$ cat config.mk
export PLATFORM = ihp-sg13g2
export DESIGN_NAME = present_key_sched_ctrl
export DESIGN_NICKNAME = d
export VERILOG_FILES = /design/src/rtl/present_pkg.sv /design/src/rtl/present_key_update.sv /design/src/rtl/present_key_sched_ctrl.sv
export SDC_FILE = /design/constraint.sdc
export NUM_CORES = 1
export LEC_CHECK = 0
export BUFFER_PORTS_ARGS = -buffer_cell sg13g2_buf_2
export CAP_MARGIN = 40
export CORE_ASPECT_RATIO = 0.6
export CORE_UTILIZATION = 55
export DETAILED_ROUTE_END_ITERATION = 10
export PLACE_DENSITY = 0.82
export SETUP_SLACK_MARGIN = 0.05
export SLEW_MARGIN = 15
export SYNTH_ARGS = -nofsm -noshare
export SYNTH_HDL_FRONTEND = slang
export SYNTH_SLANG_ARGS = --single-unit
$ cat constraint.sdc
create_clock -name clk -period 1.1 [get_ports clk]
set_input_delay 0.11 -clock clk [delete_from_list [all_inputs] [get_ports clk]]
set_output_delay 0.11 -clock clk [all_outputs]
set_load 0.02 [all_outputs]
$ cat src/rtl/present_pkg.sv
// PRESENT-80 key schedule shared types and constants.
// Used by the key schedule controller and its key_update block.
package present_pkg;

  localparam int KEY_W      = 80;
  localparam int RK_W       = 64;
  localparam int NUM_ROUNDS = 32;

  typedef enum logic {
    IDLE = 1'b0,
    RUN  = 1'b1
  } state_e;

  typedef logic [5:0] round_t;

endpackage

$ cat src/rtl/present_key_update.sv
// PRESENT-80 key update: rotate left 61, S-box on top nibble,
// round counter XORed into bits 19:15.
module present_key_update
  import present_pkg::*;
(
  input  logic [KEY_W-1:0] key_i,
  input  logic [4:0]       cnt_i,
  output logic [KEY_W-1:0] key_o
);

  logic [KEY_W-1:0] w_rot;
  logic [3:0]       w_sb;

  assign w_rot = {key_i[18:0], key_i[79:19]};

  always_comb begin
    w_sb = 4'h0;
    case (w_rot[79:76])
      4'h0: w_sb = 4'hC;
      4'h1: w_sb = 4'h5;
      4'h2: w_sb = 4'h6;
      4'h3: w_sb = 4'hB;
      4'h4: w_sb = 4'h9;
      4'h5: w_sb = 4'h0;
      4'h6: w_sb = 4'hA;
      4'h7: w_sb = 4'hD;
      4'h8: w_sb = 4'h3;
      4'h9: w_sb = 4'hE;
      4'hA: w_sb = 4'hF;
      4'hB: w_sb = 4'h8;
      4'hC: w_sb = 4'h4;
      4'hD: w_sb = 4'h7;
      4'hE: w_sb = 4'h1;
      default: w_sb = 4'h2;
    endcase
  end

  assign key_o = {
    w_sb,
    w_rot[75:20],
    w_rot[19:15] ^ cnt_i,
    w_rot[14:0]
  };

endmodule

$ cat src/rtl/present_key_sched_ctrl.sv
// PRESENT-80 key schedule sequencer: loads a user key and hands
// out round keys K1..K32 one per valid/ready handshake.
module present_key_sched_ctrl
  import present_pkg::*;
#(
  parameter int NUM_ROUNDS = present_pkg::NUM_ROUNDS
) (
  input  logic             clk,
  input  logic             rst_n,
  input  logic             start_i,
  input  logic [KEY_W-1:0] key_i,
  input  logic             abort_i,
  output logic             busy_o,
  output logic             rk_valid_o,
  input  logic             rk_ready_i,
  output logic [RK_W-1:0]  rk_o,
  output logic [5:0]       round_o,
  output logic             last_o,
  output logic             done_o
);

  localparam round_t LAST_R = round_t'(NUM_ROUNDS);

  state_e           r_state;
  state_e           w_state_nx;
  logic [KEY_W-1:0] r_key;
  logic [KEY_W-1:0] w_key_nx;
  logic [KEY_W-1:0] w_key_upd;
  round_t           r_round;
  round_t           w_round_nx;
  logic             r_done;
  logic             w_done_nx;
  logic             w_run;
  logic             w_hs;
  logic             w_last;

  present_key_update u_key_update (
    .key_i (r_key),
    .cnt_i (r_round[4:0]),
    .key_o (w_key_upd)
  );

  assign w_run  = (r_state == RUN);
  assign w_hs   = w_run & rk_ready_i;
  assign w_last = (r_round == LAST_R);

  always_ff @(posedge clk or negedge rst_n) begin
    if (!rst_n) begin
      r_state <= IDLE;
      r_key   <= '0;
      r_round <= '0;
      r_done  <= 1'b0;
    end else begin
      r_state <= w_state_nx;
      r_key   <= w_key_nx;
      r_round <= w_round_nx;
      r_done  <= w_done_nx;
    end
  end

  // abort outranks both a pending start and a handshake
  always_comb begin
    w_state_nx = r_state;
    w_key_nx   = r_key;
    w_round_nx = r_round;
    w_done_nx  = 1'b0;
    if (abort_i) begin
      w_state_nx = IDLE;
      w_key_nx   = '0;
      w_round_nx = '0;
    end else begin
      unique case (r_state)
        IDLE: begin
          if (start_i) begin
            w_state_nx = RUN;
            w_key_nx   = key_i;
            w_round_nx = round_t'(1);
          end
        end
        RUN: begin
          if (w_hs && w_last) begin
            w_state_nx = IDLE;
            w_round_nx = '0;
            w_done_nx  = 1'b1;
          end else if (w_hs) begin
            w_key_nx   = w_key_upd;
            w_round_nx = r_round + round_t'(1);
          end
        end
        default: w_state_nx = IDLE;
      endcase
    end
  end

  assign busy_o     = w_run;
  assign rk_valid_o = w_run;
  assign rk_o       = r_key[KEY_W-1:KEY_W-RK_W];
  assign round_o    = r_round;
  assign last_o     = w_run & w_last;
  assign done_o     = r_done;

endmodule
Word-level counts from Yosys, hierarchy flattened
Memories as Yosys holds them, arrays and structs flattened.
Cells that the tools add are included.
{ "totals": {"regBits": 88, "rom_bits": 64, "output_inout_bits": 74, "n_memories": 1} }
{ "op_classes": {"n_addsub": 1, "eq_ne": 5, "n_mux": 17, "n_bitwise": 4, "n_reduce_logical": 3} }
{ "memory_table": {"columns": ["name", "words", "word_bits", "rd", "rd_ports_with_merged_regs", "wr", "line_no", "source"], "rows": [
  ["(name not given)", 16, 4, 1, 0, 0, "present_key_update.sv:18", "case (w_rot[79:76])"]
]} }
{ "op_table": {"columns": ["cell", "n"], "rows": [
  ["2-to-1 mux 80 bit", 4],
  ["one-hot mux 80 bit (2 select lines)", 1],
  ["2-to-1 mux 6 bit", 4],
  ["one-hot mux 6 bit (2 select lines)", 1],
  ["adder 6 x 1 -> 6 bit (second input constant)", 1],
  ["equality test 6 bit (second input constant)", 1],
  ["2-to-1 mux 1 bit", 6],
  ["!= test 3 bit (second input constant)", 2],
  ["bitwise XOR 5 bit", 1],
  ["!= test 4 x 2 -> 1 bit (second input constant)", 1],
  ["!= test 3 x 2 -> 1 bit (second input constant)", 1],
  ["AND reduction 3 bit", 1],
  ["bitwise AND 1 bit", 2],
  ["one-hot mux 1 bit (2 select lines)", 1],
  ["AND reduction 2 bit", 1],
  ["logical AND 1 bit", 1],
  ["NOT 1 bit", 1]
]} }

Depth between registers and ports, before layout
Gate-level depths: netlist of run 1.
{ "depth": {"word_depth": 5, "ltp_mapped": 7} }

Hierarchy
A second synthesis of run 1 with hierarchy kept.
{ "hier_totals": {"hier_cells": 673, "area_unflattened_um2": 11721.0} }
{ "by_module_without_submodules": {"columns": ["mod", "n_inst", "cells_per_inst", "area_per_inst_um2", "seq_area_each_um2"], "rows": [
  ["present_key_sched_ctrl", 1, 578, 10928.1, 4311.0],
  ["present_key_update", 1, 95, 792.9, 0.0]
]} }

Worst setup path after synthesis of run 1
No wires, ideal clock.
{ "synth_path": {"path_kind": "reg2reg", "from": "register r_state, in the netlist busy_o", "to": "register r_key[76]", "arrival_time_ps": 977, "slack_ps": -3, "path_stages_with_launch": 8, "path_buffers": 3, "period_less_slack_ps": 1103, "cell_sequence": "dfrbpq_1 > buf_8 > nand2_2 > a21o_2 > buf_16 > buf_16 > a221oi_1 > nor3_2"} }
{ "synth_between": {"elab_chain_cells": 4, "word_cells_on_any_way": 9, "classes_between": "eq/ne (3); mux (2); bitwise (2); reduce/logical (2)"} }
{ "synth_lines": {"columns": ["item", "line_no", "source"], "rows": [
  ["start: declaration", "present_key_sched_ctrl.sv:24", "state_e r_state;"],
  ["start signal: assignment", "present_key_sched_ctrl.sv:54", "r_state <= w_state_nx;"],
  ["bitwise AND 1 bit", "present_key_sched_ctrl.sv:44", "assign w_hs = w_run & rk_ready_i;"],
  ["logical AND 1 bit", "present_key_sched_ctrl.sv:81", "if (w_hs && w_last) begin"],
  ["!= test 3 bit (no line)", null, null],
  ["AND reduction 3 bit (no line)", null, null],
  ["end signal: assignment", "present_key_sched_ctrl.sv:55", "r_key <= w_key_nx;"],
  ["end: declaration", "present_key_sched_ctrl.sv:26", "logic [KEY_W-1:0] r_key;"]
]} }
Several ways; a longest one is shown, not always the timed one.
A chain may end at the register's enable or synchronous reset.

Worst setup path in the final report of run 1
{ "layout_path": {"from": "register r_round[4], in the netlist round_o[4]", "to": "register r_key[34]"} }
{ "layout_between": {"elab_chain_cells": 4} }
{ "layout_lines": {"columns": ["item", "line_no", "source"], "rows": [
  ["start: declaration", "present_key_sched_ctrl.sv:29", "round_t r_round;"],
  ["start signal: assignment", "present_key_sched_ctrl.sv:56", "r_round <= w_round_nx;"],
  ["equality test 6 bit", "present_key_sched_ctrl.sv:45", "assign w_last = (r_round == LAST_R);"],
  ["logical AND 1 bit", "present_key_sched_ctrl.sv:81", null],
  ["!= test 3 bit (no line)", null, null],
  ["AND reduction 3 bit (no line)", null, null]
]} }
Every way passes these cells.

==> flow_summary.yaml, run 1 <==
global_route:
  grt_pass1_vias: 5716
  antenna_found_initial: 0
  grt.overflow.total: 0
  grt_use_total_pct: 13.6
  grt_max_degree: 17
  grt_pass1_wl_um: 44100
power:
  p_leak_nw: 410
  pwr_density_cell_nw_per_um2: 746
  max-vdd-ir-drop_mv: 10.5
logic_synthesis:
  netlist_area_um2: 10000
  synth_top_cell_by_area: "dfrbpq_1"
  synth_cell_types: 32
  synth_commonest_cells: "nor3_1, dfrbpq_1, a221oi_1, nor2b_1, buf_1"
  synth.top_cell.area_share_pct: 43.0
  syn_avg_cell_area_um2: 16.3
  syn_nets: 699
  yosysWarningCount: 1
  postSynthCellCount: 614
  ys_seq_elements: 88
  netlist_top_cells_area: "dfrbpq_1, nor3_1, a221oi_1"
  yosysSeqAreaShare_pct: 43.0
  synthFlopType: "dfrbpq_1"
  synth.most_common_cell: "nor3_1"
timing:
  tightest_slew_ns: 0.326
  slew_headroom_pct: 87.0
  fin_ws_ns: -0.163
  finalSetupTns_ns: -6.53
  drv_fanout: 1
  grt_setup_unrepaired: "yes"
  hold_viol: 0
  finalMaxSlewViolations: 0
  finalCritPeriodShare_pct: 115
  setup_viol_count_final: 85
  finalClockSkew_ns: 0.00445
  timing.fmax_mhz: 792
  min_period_ns: 1.26
critical_path:
  startpoint: "round_o[4]"
  reg2reg_depth: 7
  critPathMaxStageDelay_ns: 0.21
  critPathKind: "reg2reg"
  cp_max_fo: 7
  endpoint: "r_key[34]"
  worstReg2RegEnd: "r_key[34]"
  crit_arrival_ns: 1.40
  ff2ff_setup_slack_ns: -0.16
  cp_slowest_cell: "nor4_2"
  r2r_start: "round_o[4]"
  cp_common_cell: "buf_8"
  startpoint_type: "flop"
  end_kind: "flop"
  required_ns: 1.24
  cp_cell_sequence: "nor4_2, a21o_2, buf_8, buf_16, buf_8, a221oi_1, nor3_1"
clocking:
  cts_tree: "done"
  clkTransAtPathRegs_ns: 0.03
  clockBufferDepth: 2
  htreeDepth: 4
  clk-insertion-delay-late_ns: 0.30
  numClockSinks: 88
  numCtsBuffers: 17
  root_buffer: "buf_8"
detailed_routing:
  avgRoutedWirePerCell_um: 39.9
  via_per_inst: 7.43
  drt-initial-drc-count: 792
  first_pass_iters: 4
  route.final.wire_length_um: 33200
  vias: 6175
  ant_nets: 0
  post-route-drc-count: 0
status:
  failed_checks: "fanout limit, setup timing"
  status: "finished with violations"
floorplan:
  die_h_um: 140
  n_tap_cell: 0
  die-area_um2: 29200
  core.rowCount: 27
  initial_core_util_pct: 56.5
  io_pins: 159
  fp.dieW_um: 209
  core_um2: 17700
placement:
  gp_congestion: 0.561
  place_hpwl_um: 22400
  io_buffers: 158
  placed_cells: 787
  preCtsSetupSlack_ns: -0.263
finish:
  multi_input_area_um2: 4580
  fillers: 648
  drive_above_1_share_pct: 42.1
  seq_area_um2: 4320
  fin_nets: 903
  antenna_cells: 0
  layout.cells.non_filler: 831
  syn_to_final_growth_pct: 34.9
hold_path:
  hp-class: "in2reg"
run:
  drv_cap: 0
stage by stage:
stage | util, % | power [mW] | hold WS, ns | cell area [um2]
4_1_cts | 72.9 | 9.82 | 0.0473 | 12900
2_1_floorplan | - | 5.80 | 0.207 | 10000
3_5_place_dp | 63.2 | 6.31 | 0.302 | 11200
6_report | 76.3 | 10.1 | 0.0687 | 13500
3_3_place_gp | 63.0 | 6.26 | 0.305 | 11200
5_1_grt | 76.3 | 10.4 | 0.0606 | 13500
critical path, delay by kind of cell, from the launching register on:
family / cells / cell delay, ns
buffers and inverters: 3 / 0.25
AOI/OAI and AO/OA: 2 / 0.27
and+or+nand+nor: 2 / 0.39
DFF: 1 / 0.19
per-layer routing:
layer | wire (um) | up-vias | share of wire, % | GRT usage, %
Metal5 | 302 | - | 0.91 | 0
Metal4 | 3490 | 37 | 11 | 1.50
Metal3 | 14600 | 544 | 44 | 22.1
Metal2 | 14800 | 2922 | 44 | 32.4
Metal1 | - | 2672 | - | -
flip-flops by register name, summed over array words and instances, names as in the netlist:
signal and cells:
r_key 80, round_o 6, busy_o 1, done_o 1
power by group:
part,total (mW),internal [mW],switching (mW)
Sequential,4.91,4.68,0.227
Clock,3.38,2.27,1.11
Combinational,1.80,0.830,0.972
Total,10.1,7.78,2.31
area by class of cell:
class | count | area share, %
timing repair buffer | 321 | 27.8
sequential | 88 | 31.9
clock inverter | 8 | 0.322
clock buffer | 24 | 5.92
multi-input combinational | 385 | 33.8
inverter | 5 | 0.215
how the worst min path moves through the flow:
stage               from  slack, ns  cells past startpoint        end
2_1_floorplan      rst_n       0.21                      0     done_o
3_3_place_gp     abort_i       0.31                      2  r_key[41]
5_1_grt        key_i[30]       0.06                      4  r_key[30]
3_5_place_dp     abort_i       0.30                      2  r_key[41]
4_1_cts          start_i       0.05                      3     busy_o
6_report       key_i[30]       0.07                      4  r_key[30]
cells by family (layout without fill, tap and decap cells):
family,Yosys count,count (layout),synth area share [%]
XOR/XNOR,11,11,1.59
flip-flops,88,88,43.0
AO/OA/AOI/OAI,108,108,14.1
buffers and inverters,141,358,17.1
AND/OR/NAND/NOR,266,266,24.2
cell usage in the layout (no fill, tap or decap), types with 2 or more instances in the layout:
| cell | n |
|---|---|
| buf_1 | 88 |
| nor3_2 | 77 |
| dfrbpq_1 | 84 |
| a21oi_2 | 3 |
| xnor2_1 | 8 |
| a221oi_1 | 77 |
| dfrbpq_2 | 4 |
| nor2_1 | 11 |
| buf_2 | 184 |
| and2_1 | 2 |
| a21o_1 | 2 |
| buf_16 | 27 |
| a21oi_1 | 13 |
| nand3_1 | 7 |
| nand2_2 | 3 |
| nor2b_1 | 75 |
| o21ai_1 | 11 |
| nor3_1 | 76 |
| or2_1 | 2 |
| nor2b_2 | 3 |
| nand4_1 | 2 |
| inv_1 | 12 |
| buf_4 | 6 |
| xor2_1 | 3 |
| buf_8 | 39 |
| nand2_1 | 3 |
timing repair:
action / CTS / global route
setup buffers: 8 / 4
pin swaps: 38 / 48
endpoints found under the setup margin: 84 / 85
endpoints found under the hold margin: 1 / 0
gates resized for setup: 105 / 64
hold buffers: 1 / 0
No activity file was read; power rests on OpenSTA's default activity.
==> inputs of run 2 (changes only) <==
--- a/config.mk
+++ b/config.mk
@@ -5,12 +5,13 @@
 export SDC_FILE = /design/constraint.sdc
 export NUM_CORES = 1
 export LEC_CHECK = 0
+export ABC_AREA = 1
 export BUFFER_PORTS_ARGS = -buffer_cell sg13g2_buf_2
 export CAP_MARGIN = 40
 export CORE_ASPECT_RATIO = 0.6
-export CORE_UTILIZATION = 55
+export CORE_UTILIZATION = 53
 export DETAILED_ROUTE_END_ITERATION = 10
-export PLACE_DENSITY = 0.82
+export PLACE_DENSITY = 0.81
 export SETUP_SLACK_MARGIN = 0.05
 export SLEW_MARGIN = 15
 export SYNTH_ARGS = -nofsm -noshare
==> run 2 against run 1 <==
  * The run still ends with fanout limit, setup timing unresolved
  * Fmax is 4.2% lower
  * Synthesized cell count is 8.3% higher
  * Flip-flop and latch count stayed put
  * Via count is 5.4% lower
  * Wire length is 3.6% lower
  * Register-to-register slack worse by 0.06 ns
  * Setup slack worse by 0.055 ns
  * Area after synthesis is 11% lower
  * Largest cell class is now registers
==> flow_summary.yaml, run 2 <==
status:
  status: "finished with violations"
  failed_checks: "fanout limit, setup timing"
timing:
  min_period_ns: 1.32
  fin_ws_ns: -0.218
  hold_viol: 0
  grt_setup_unrepaired: "yes"
  finalSetupTns_ns: -10.24
  finalCritPeriodShare_pct: 120
  slew_headroom_pct: 91.1
  setup_viol_count_final: 83
  drv_fanout: 1
  finalMaxSlewViolations: 0
  finalClockSkew_ns: 0.00863
  tightest_slew_ns: 0.223
  timing.fmax_mhz: 759
logic_synthesis:
  synthFlopType: "dfrbpq_1"
  syn_nets: 750
  netlist_area_um2: 8950
  synth_cell_types: 24
  syn_avg_cell_area_um2: 13.5
  synth_commonest_cells: "nand2_1, dfrbpq_1, o21ai_1"
  synth_top_cell_by_area: "dfrbpq_1"
  synth.top_cell.area_share_pct: 48.2
  postSynthCellCount: 665
  netlist_top_cells_area: "dfrbpq_1, o21ai_1, nand2_1"
  yosysWarningCount: 1
  synth.most_common_cell: "nand2_1"
  yosysSeqAreaShare_pct: 48.2
  ys_seq_elements: 88
floorplan:
  core_um2: 16400
  die_h_um: 136
  die-area_um2: 27500
  initial_core_util_pct: 54.5
  core.rowCount: 26
  io_pins: 159
  fp.dieW_um: 203
  n_tap_cell: 0
finish:
  antenna_cells: 0
  final_common_cell: "buf_2"
  design_area_um2: 12900
  fin_nets: 944
  largest_register: "r_key"
  fillers: 586
  final_cell_mix: "buf_2, inv_1, o21ai_1"
  largest_reg_flops: 80
  final_util_pct: 78.3
  drive_above_1_share_pct: 40.6
  syn_to_final_growth_pct: 43.7
global_route:
  grt_pass1_wl_um: 41900
  gr-usage-metal4_pct: 0.732
  grt.overflow.total: 0
  grt_use_total_pct: 13.9
  use_metal3_pct: 23.4
  grt_max_degree: 17
  grtUsagemetal2_pct: 33.0
  antenna_found_initial: 0
  grt_busiest_layer: "Metal2"
  grt_pass1_vias: 5472
detailed_routing:
  post-route-drc-count: 0
  drt-initial-drc-count: 649
  first_pass_iters: 6
  ant_nets: 0
  via_per_inst: 6.75
  route.final.wire_length_um: 32000
  vias: 5840
  avgRoutedWirePerCell_um: 37.0
critical_path:
  worst-path-buf-inv: 5
  cp_slowest_cell: "dfrbpq_2"
  required_ns: 1.24
  end_kind: "flop"
  critPathMaxStageDelay_ns: 0.24
  startpoint_type: "flop"
  cp_max_fo: 8
  critPathKind: "reg2reg"
  cpLargestDelayFamily: "buffers and inverters"
  cp_cell_sequence: "buf_1, buf_8, buf_2, buf_8, buf_2, nor2_1, a21oi_1, nand2_2, o21ai_1"
  crit_arrival_ns: 1.46
power:
  max-vdd-ir-drop_mv: 19.9
  fin_total_pwr_mw: 10.8
  p_leak_nw: 372
  pwr_density_cell_nw_per_um2: 837
placement:
  place_area_um2: 10700
  io_buffers: 158
  place_hpwl_um: 20500
  preCtsSetupSlack_ns: -0.0280
  gp_congestion: 0.582
hold_path:
  hp-class: "in2reg"
clocking:
  clk-insertion-delay-late_ns: 0.30
  htreeDepth: 4
  clockBufferDepth: 2
  root_buffer: "buf_8"
  cts_tree: "done"
  numClockSinks: 88
  numCtsBuffers: 17
  clkTransAtPathRegs_ns: 0.03
run:
  drv_cap: 0
## run 2: changes by cell type in the layout (fill, tap and decap cells not counted), sizes merged, moves of 3 or more
cell	delta
a21oi	+62
a221oi	-77
buf	-52
inv	+83
nand2	+98
nand2b	+9
nand3	+4
nor2	+68
nor2b	-75
nor3	-150
o21ai	+77
xnor2	-5
xor2	-3
## run 2: cell type report
cell class	instances	area, um2	share of cell area [%]
Timing Repair Buffer	276	3640	28.3
Multi-Input combinational cell	388	3610	28.1
Clock inverter	8	43.5	0.339
Clock buffer	17	749	5.83
Sequential cell	88	4310	33.5
Inverter	88	504	3.92
## run 2: what timing repair did
action                                  CTS  global route
hold buffers                              1             0
endpoints found under the hold margin     1             0
resized for setup                        94            65
endpoints found under the setup margin   82            89
setup buffers                            12            13
pin swaps                                 8            12
## run 2: worst paths after layout
| kind | cells past startpoint | startpoint | end | slack (ns) |
|---|---|---|---|---|
| min in group asynchronous | 2 | rst_n | r_key[45] | 0.20 |
| min reg2reg | 2 | r_key[23] | r_key[23] | 0.32 |
| min | 3 | start_i | busy_o | 0.05 |
| max in group asynchronous | 3 | rst_n | r_key[77] | 0.58 |
| max reg2reg | 9 | busy_o | r_key[65] | -0.22 |
| max | 9 | busy_o | r_key[65] | -0.22 |
## run 2: metrics by stage
stage | hold slack, ns | instances
5_1_grt | 0.0568 | 865
6_report | 0.0523 | 865
2_1_floorplan | 0.166 | 665
3_5_place_dp | 0.263 | 819
3_3_place_gp | 0.261 | 819
4_1_cts | 0.0159 | 857
## run 2: cell families after synthesis
logic type	Yosys count	synth area share [%]
compound gates	171	17.5
xor+xnor	3	0.487
buf+inv	189	15.7
flops	88	48.2
simple gates	214	18.1
## run 2: worst min-delay path: stages
cell and delay [ns]:
buf_2 0.06, nand3_1 0.06, o21ai_1 0.07
## run 2: per-layer routing
layer	part of all wire [%]	wire length [um]
Metal4	10	3200
Metal3	45	14400
Metal5	1.0	331
Metal2	44	14000
## run 2: power breakdown
group          switching, mW  internal, mW
sequential             0.192          4.85
clock                   1.09          2.20
combinational           1.42          1.02
==> inputs of run 3 (changes only) <==
--- a/config.mk
+++ b/config.mk
@@ -8,9 +8,10 @@
 export ABC_AREA = 1
 export BUFFER_PORTS_ARGS = -buffer_cell sg13g2_buf_2
 export CAP_MARGIN = 40
-export CORE_ASPECT_RATIO = 0.6
+export CORE_ASPECT_RATIO = 0.7
 export CORE_UTILIZATION = 53
 export DETAILED_ROUTE_END_ITERATION = 10
+export HOLD_SLACK_MARGIN = 0.12
 export PLACE_DENSITY = 0.81
 export SETUP_SLACK_MARGIN = 0.05
 export SLEW_MARGIN = 15
==> run 3 against run 2 <==
  * Flip-flop and latch count stayed put
  * Clock-buffer cell count grew 7
  * First-iteration DRC count grew 37%
  * Non-clock buffer count up 68
  * Highest routed layer unchanged
  * Largest power group unchanged
  * Via count grew 12%
  * The flow still finishes with violations (fanout limit, setup timing)
  * Cell count increased by 8.7%
  * Wire length increased by 11%
  * Combinational power about the same
  * Critical path depth up 1
  * Total power up 1.7%
==> flow_summary.yaml, run 3 (synthesized netlist as in run 2, its figures left out) <==
global_route:
  grt_busiest_layer: "Metal2"
  grt_pass1_wl_um: 45700
  grtUsagemetal2_pct: 37.9
  antenna_found_initial: 0
  grt.overflow.total: 0
  grt_use_total_pct: 15.3
  grt_max_degree: 17
  gr-usage-metal4_pct: 2.20
  grt_pass1_vias: 5897
  use_metal3_pct: 23.4
finish:
  multi_input_area_um2: 3500
  antenna_cells: 0
  syn_to_final_growth_pct: 50.6
  fillers: 496
  largest_reg_flops: 80
  final_common_cell: "buf_2"
  final_cell_mix: "buf_2, inv_1, o21ai_1"
  fin_nets: 1012
  largest_register: "r_key"
  layout.cells.non_filler: 940
  seq_area_um2: 4310
  drive_above_1_share_pct: 33.7
run:
  drv_cap: 0
floorplan:
  initial_core_util_pct: 54.5
  n_tap_cell: 0
  fp.dieW_um: 190
  core.rowCount: 28
  die-area_um2: 27400
  core_um2: 16400
  die_h_um: 144
  io_pins: 159
critical_path:
  worstReg2RegEnd: "r_key[2]"
  reg2reg_depth: 10
  cp_max_fo: 8
  endpoint: "r_key[2]"
  end_kind: "flop"
  r2r_start: "busy_o"
  ff2ff_setup_slack_ns: -0.23
  required_ns: 1.24
  crit_arrival_ns: 1.47
  startpoint_type: "flop"
  critPathKind: "reg2reg"
  startpoint: "busy_o"
clocking:
  numClockSinks: 88
  root_buffer: "buf_8"
  htreeDepth: 4
  numCtsBuffers: 17
  clk-insertion-delay-late_ns: 0.30
  clkTransAtPathRegs_ns: 0.03
  clockBufferDepth: 2
  cts_tree: "done"
power:
  max-vdd-ir-drop_mv: 13.7
  p_leak_nw: 353
  fin_total_pwr_mw: 10.9
  pwr_density_cell_nw_per_um2: 812
status:
  status: "finished with violations"
  failed_checks: "fanout limit, setup timing"
detailed_routing:
  drt-initial-drc-count: 887
  ant_nets: 0
  avgRoutedWirePerCell_um: 37.7
  route.final.wire_length_um: 35400
  vias: 6513
  via_per_inst: 6.93
  first_pass_iters: 5
  post-route-drc-count: 0
timing:
  tightest_slew_ns: 0.288
  finalSetupTns_ns: -13.24
  timing.fmax_mhz: 754
  hold_viol: 0
  finalClockSkew_ns: 0.00593
  min_period_ns: 1.33
  whs_ns: 0.125
  finalCritPeriodShare_pct: 121
  drv_fanout: 1
  finalMaxSlewViolations: 0
  grt_setup_unrepaired: "yes"
  setup_viol_count_final: 88
  fin_ws_ns: -0.226
  slew_headroom_pct: 88.5
hold_path:
  hp-class: "in2reg"
placement:
  io_buffers: 158
  gp_congestion: 0.572
  placed_cells: 820
  place_hpwl_um: 19300
  preCtsSetupSlack_ns: -0.104
==> run 3: changes by cell type in the layout (fill, tap and decap cells not counted), sizes merged <==
| cell | delta |
|---|---|
| buf | +10 |
| dlygate4sd3 | +65 |
==> run 3: repair_timing <==
item,CTS,global route
pin swaps,9,7
hold buffers,66,0
hold endpoints to repair,68,0
gates resized for setup,64,52
setup buffers,17,10
endpoints found under the setup margin,85,90
==> run 3: per-stage QoR <==
step | util [%] | instance area (um2)
after floorplan | - | 9310
after global placement | 64.7 | 10600
after detailed placement | 64.8 | 10600
after CTS | 79.8 | 13100
after global routing | 82.1 | 13500
final | 82.1 | 13500
==> run 3: worst min-delay path by stage <==
stage / cells after the start / from / endpoint / slack, ns
finish: 5 / key_i[33] / r_key[33] / 0.12
global route: 5 / key_i[42] / r_key[42] / 0.11
CTS: 2 / rst_n / r_key[33] / 0.12
detailed placement: 2 / r_key[11] / r_key[11] / 0.30
global placement: 2 / r_key[19] / r_key[19] / 0.29
floorplan: 1 / abort_i / done_o / 0.17
==> run 3: area by class of cell <==
| class | instances | area share, % |
|---|---|---|
| Sequential cell | 88 | 32.0 |
| Timing Repair Buffer | 344 | 32.0 |
| Multi-Input combinational cell | 388 | 26.0 |
| Clock buffer | 24 | 5.94 |
| Inverter | 88 | 3.80 |
| Clock inverter | 8 | 0.323 |
==> run 3: critical path, cell delays in order, from the launching register on <==
cell	delay, ns
dfrbpq_2	0.25
inv_8	0.04
nor2_2	0.06
nand2_2	0.07
nor2_2	0.12
nand3_1	0.15
nand2_2	0.08
inv_4	0.06
buf_8	0.10
buf_8	0.07
o21ai_1	0.16
==> run 3: routing by layer <==
metal	routed length, um	part of all wire [%]	vias up
Metal1	-	-	2649
Metal2	15000	42	3114
Metal3	14900	42	709
Metal4	5320	15	41
Metal5	239	0.67	-
==> run 3: power by group <==
part / total, mW / switching (mW) / internal, mW
registers: 5.05 / 0.206 / 4.85
clock network: 3.44 / 1.17 / 2.27
logic: 2.46 / 1.44 / 1.02
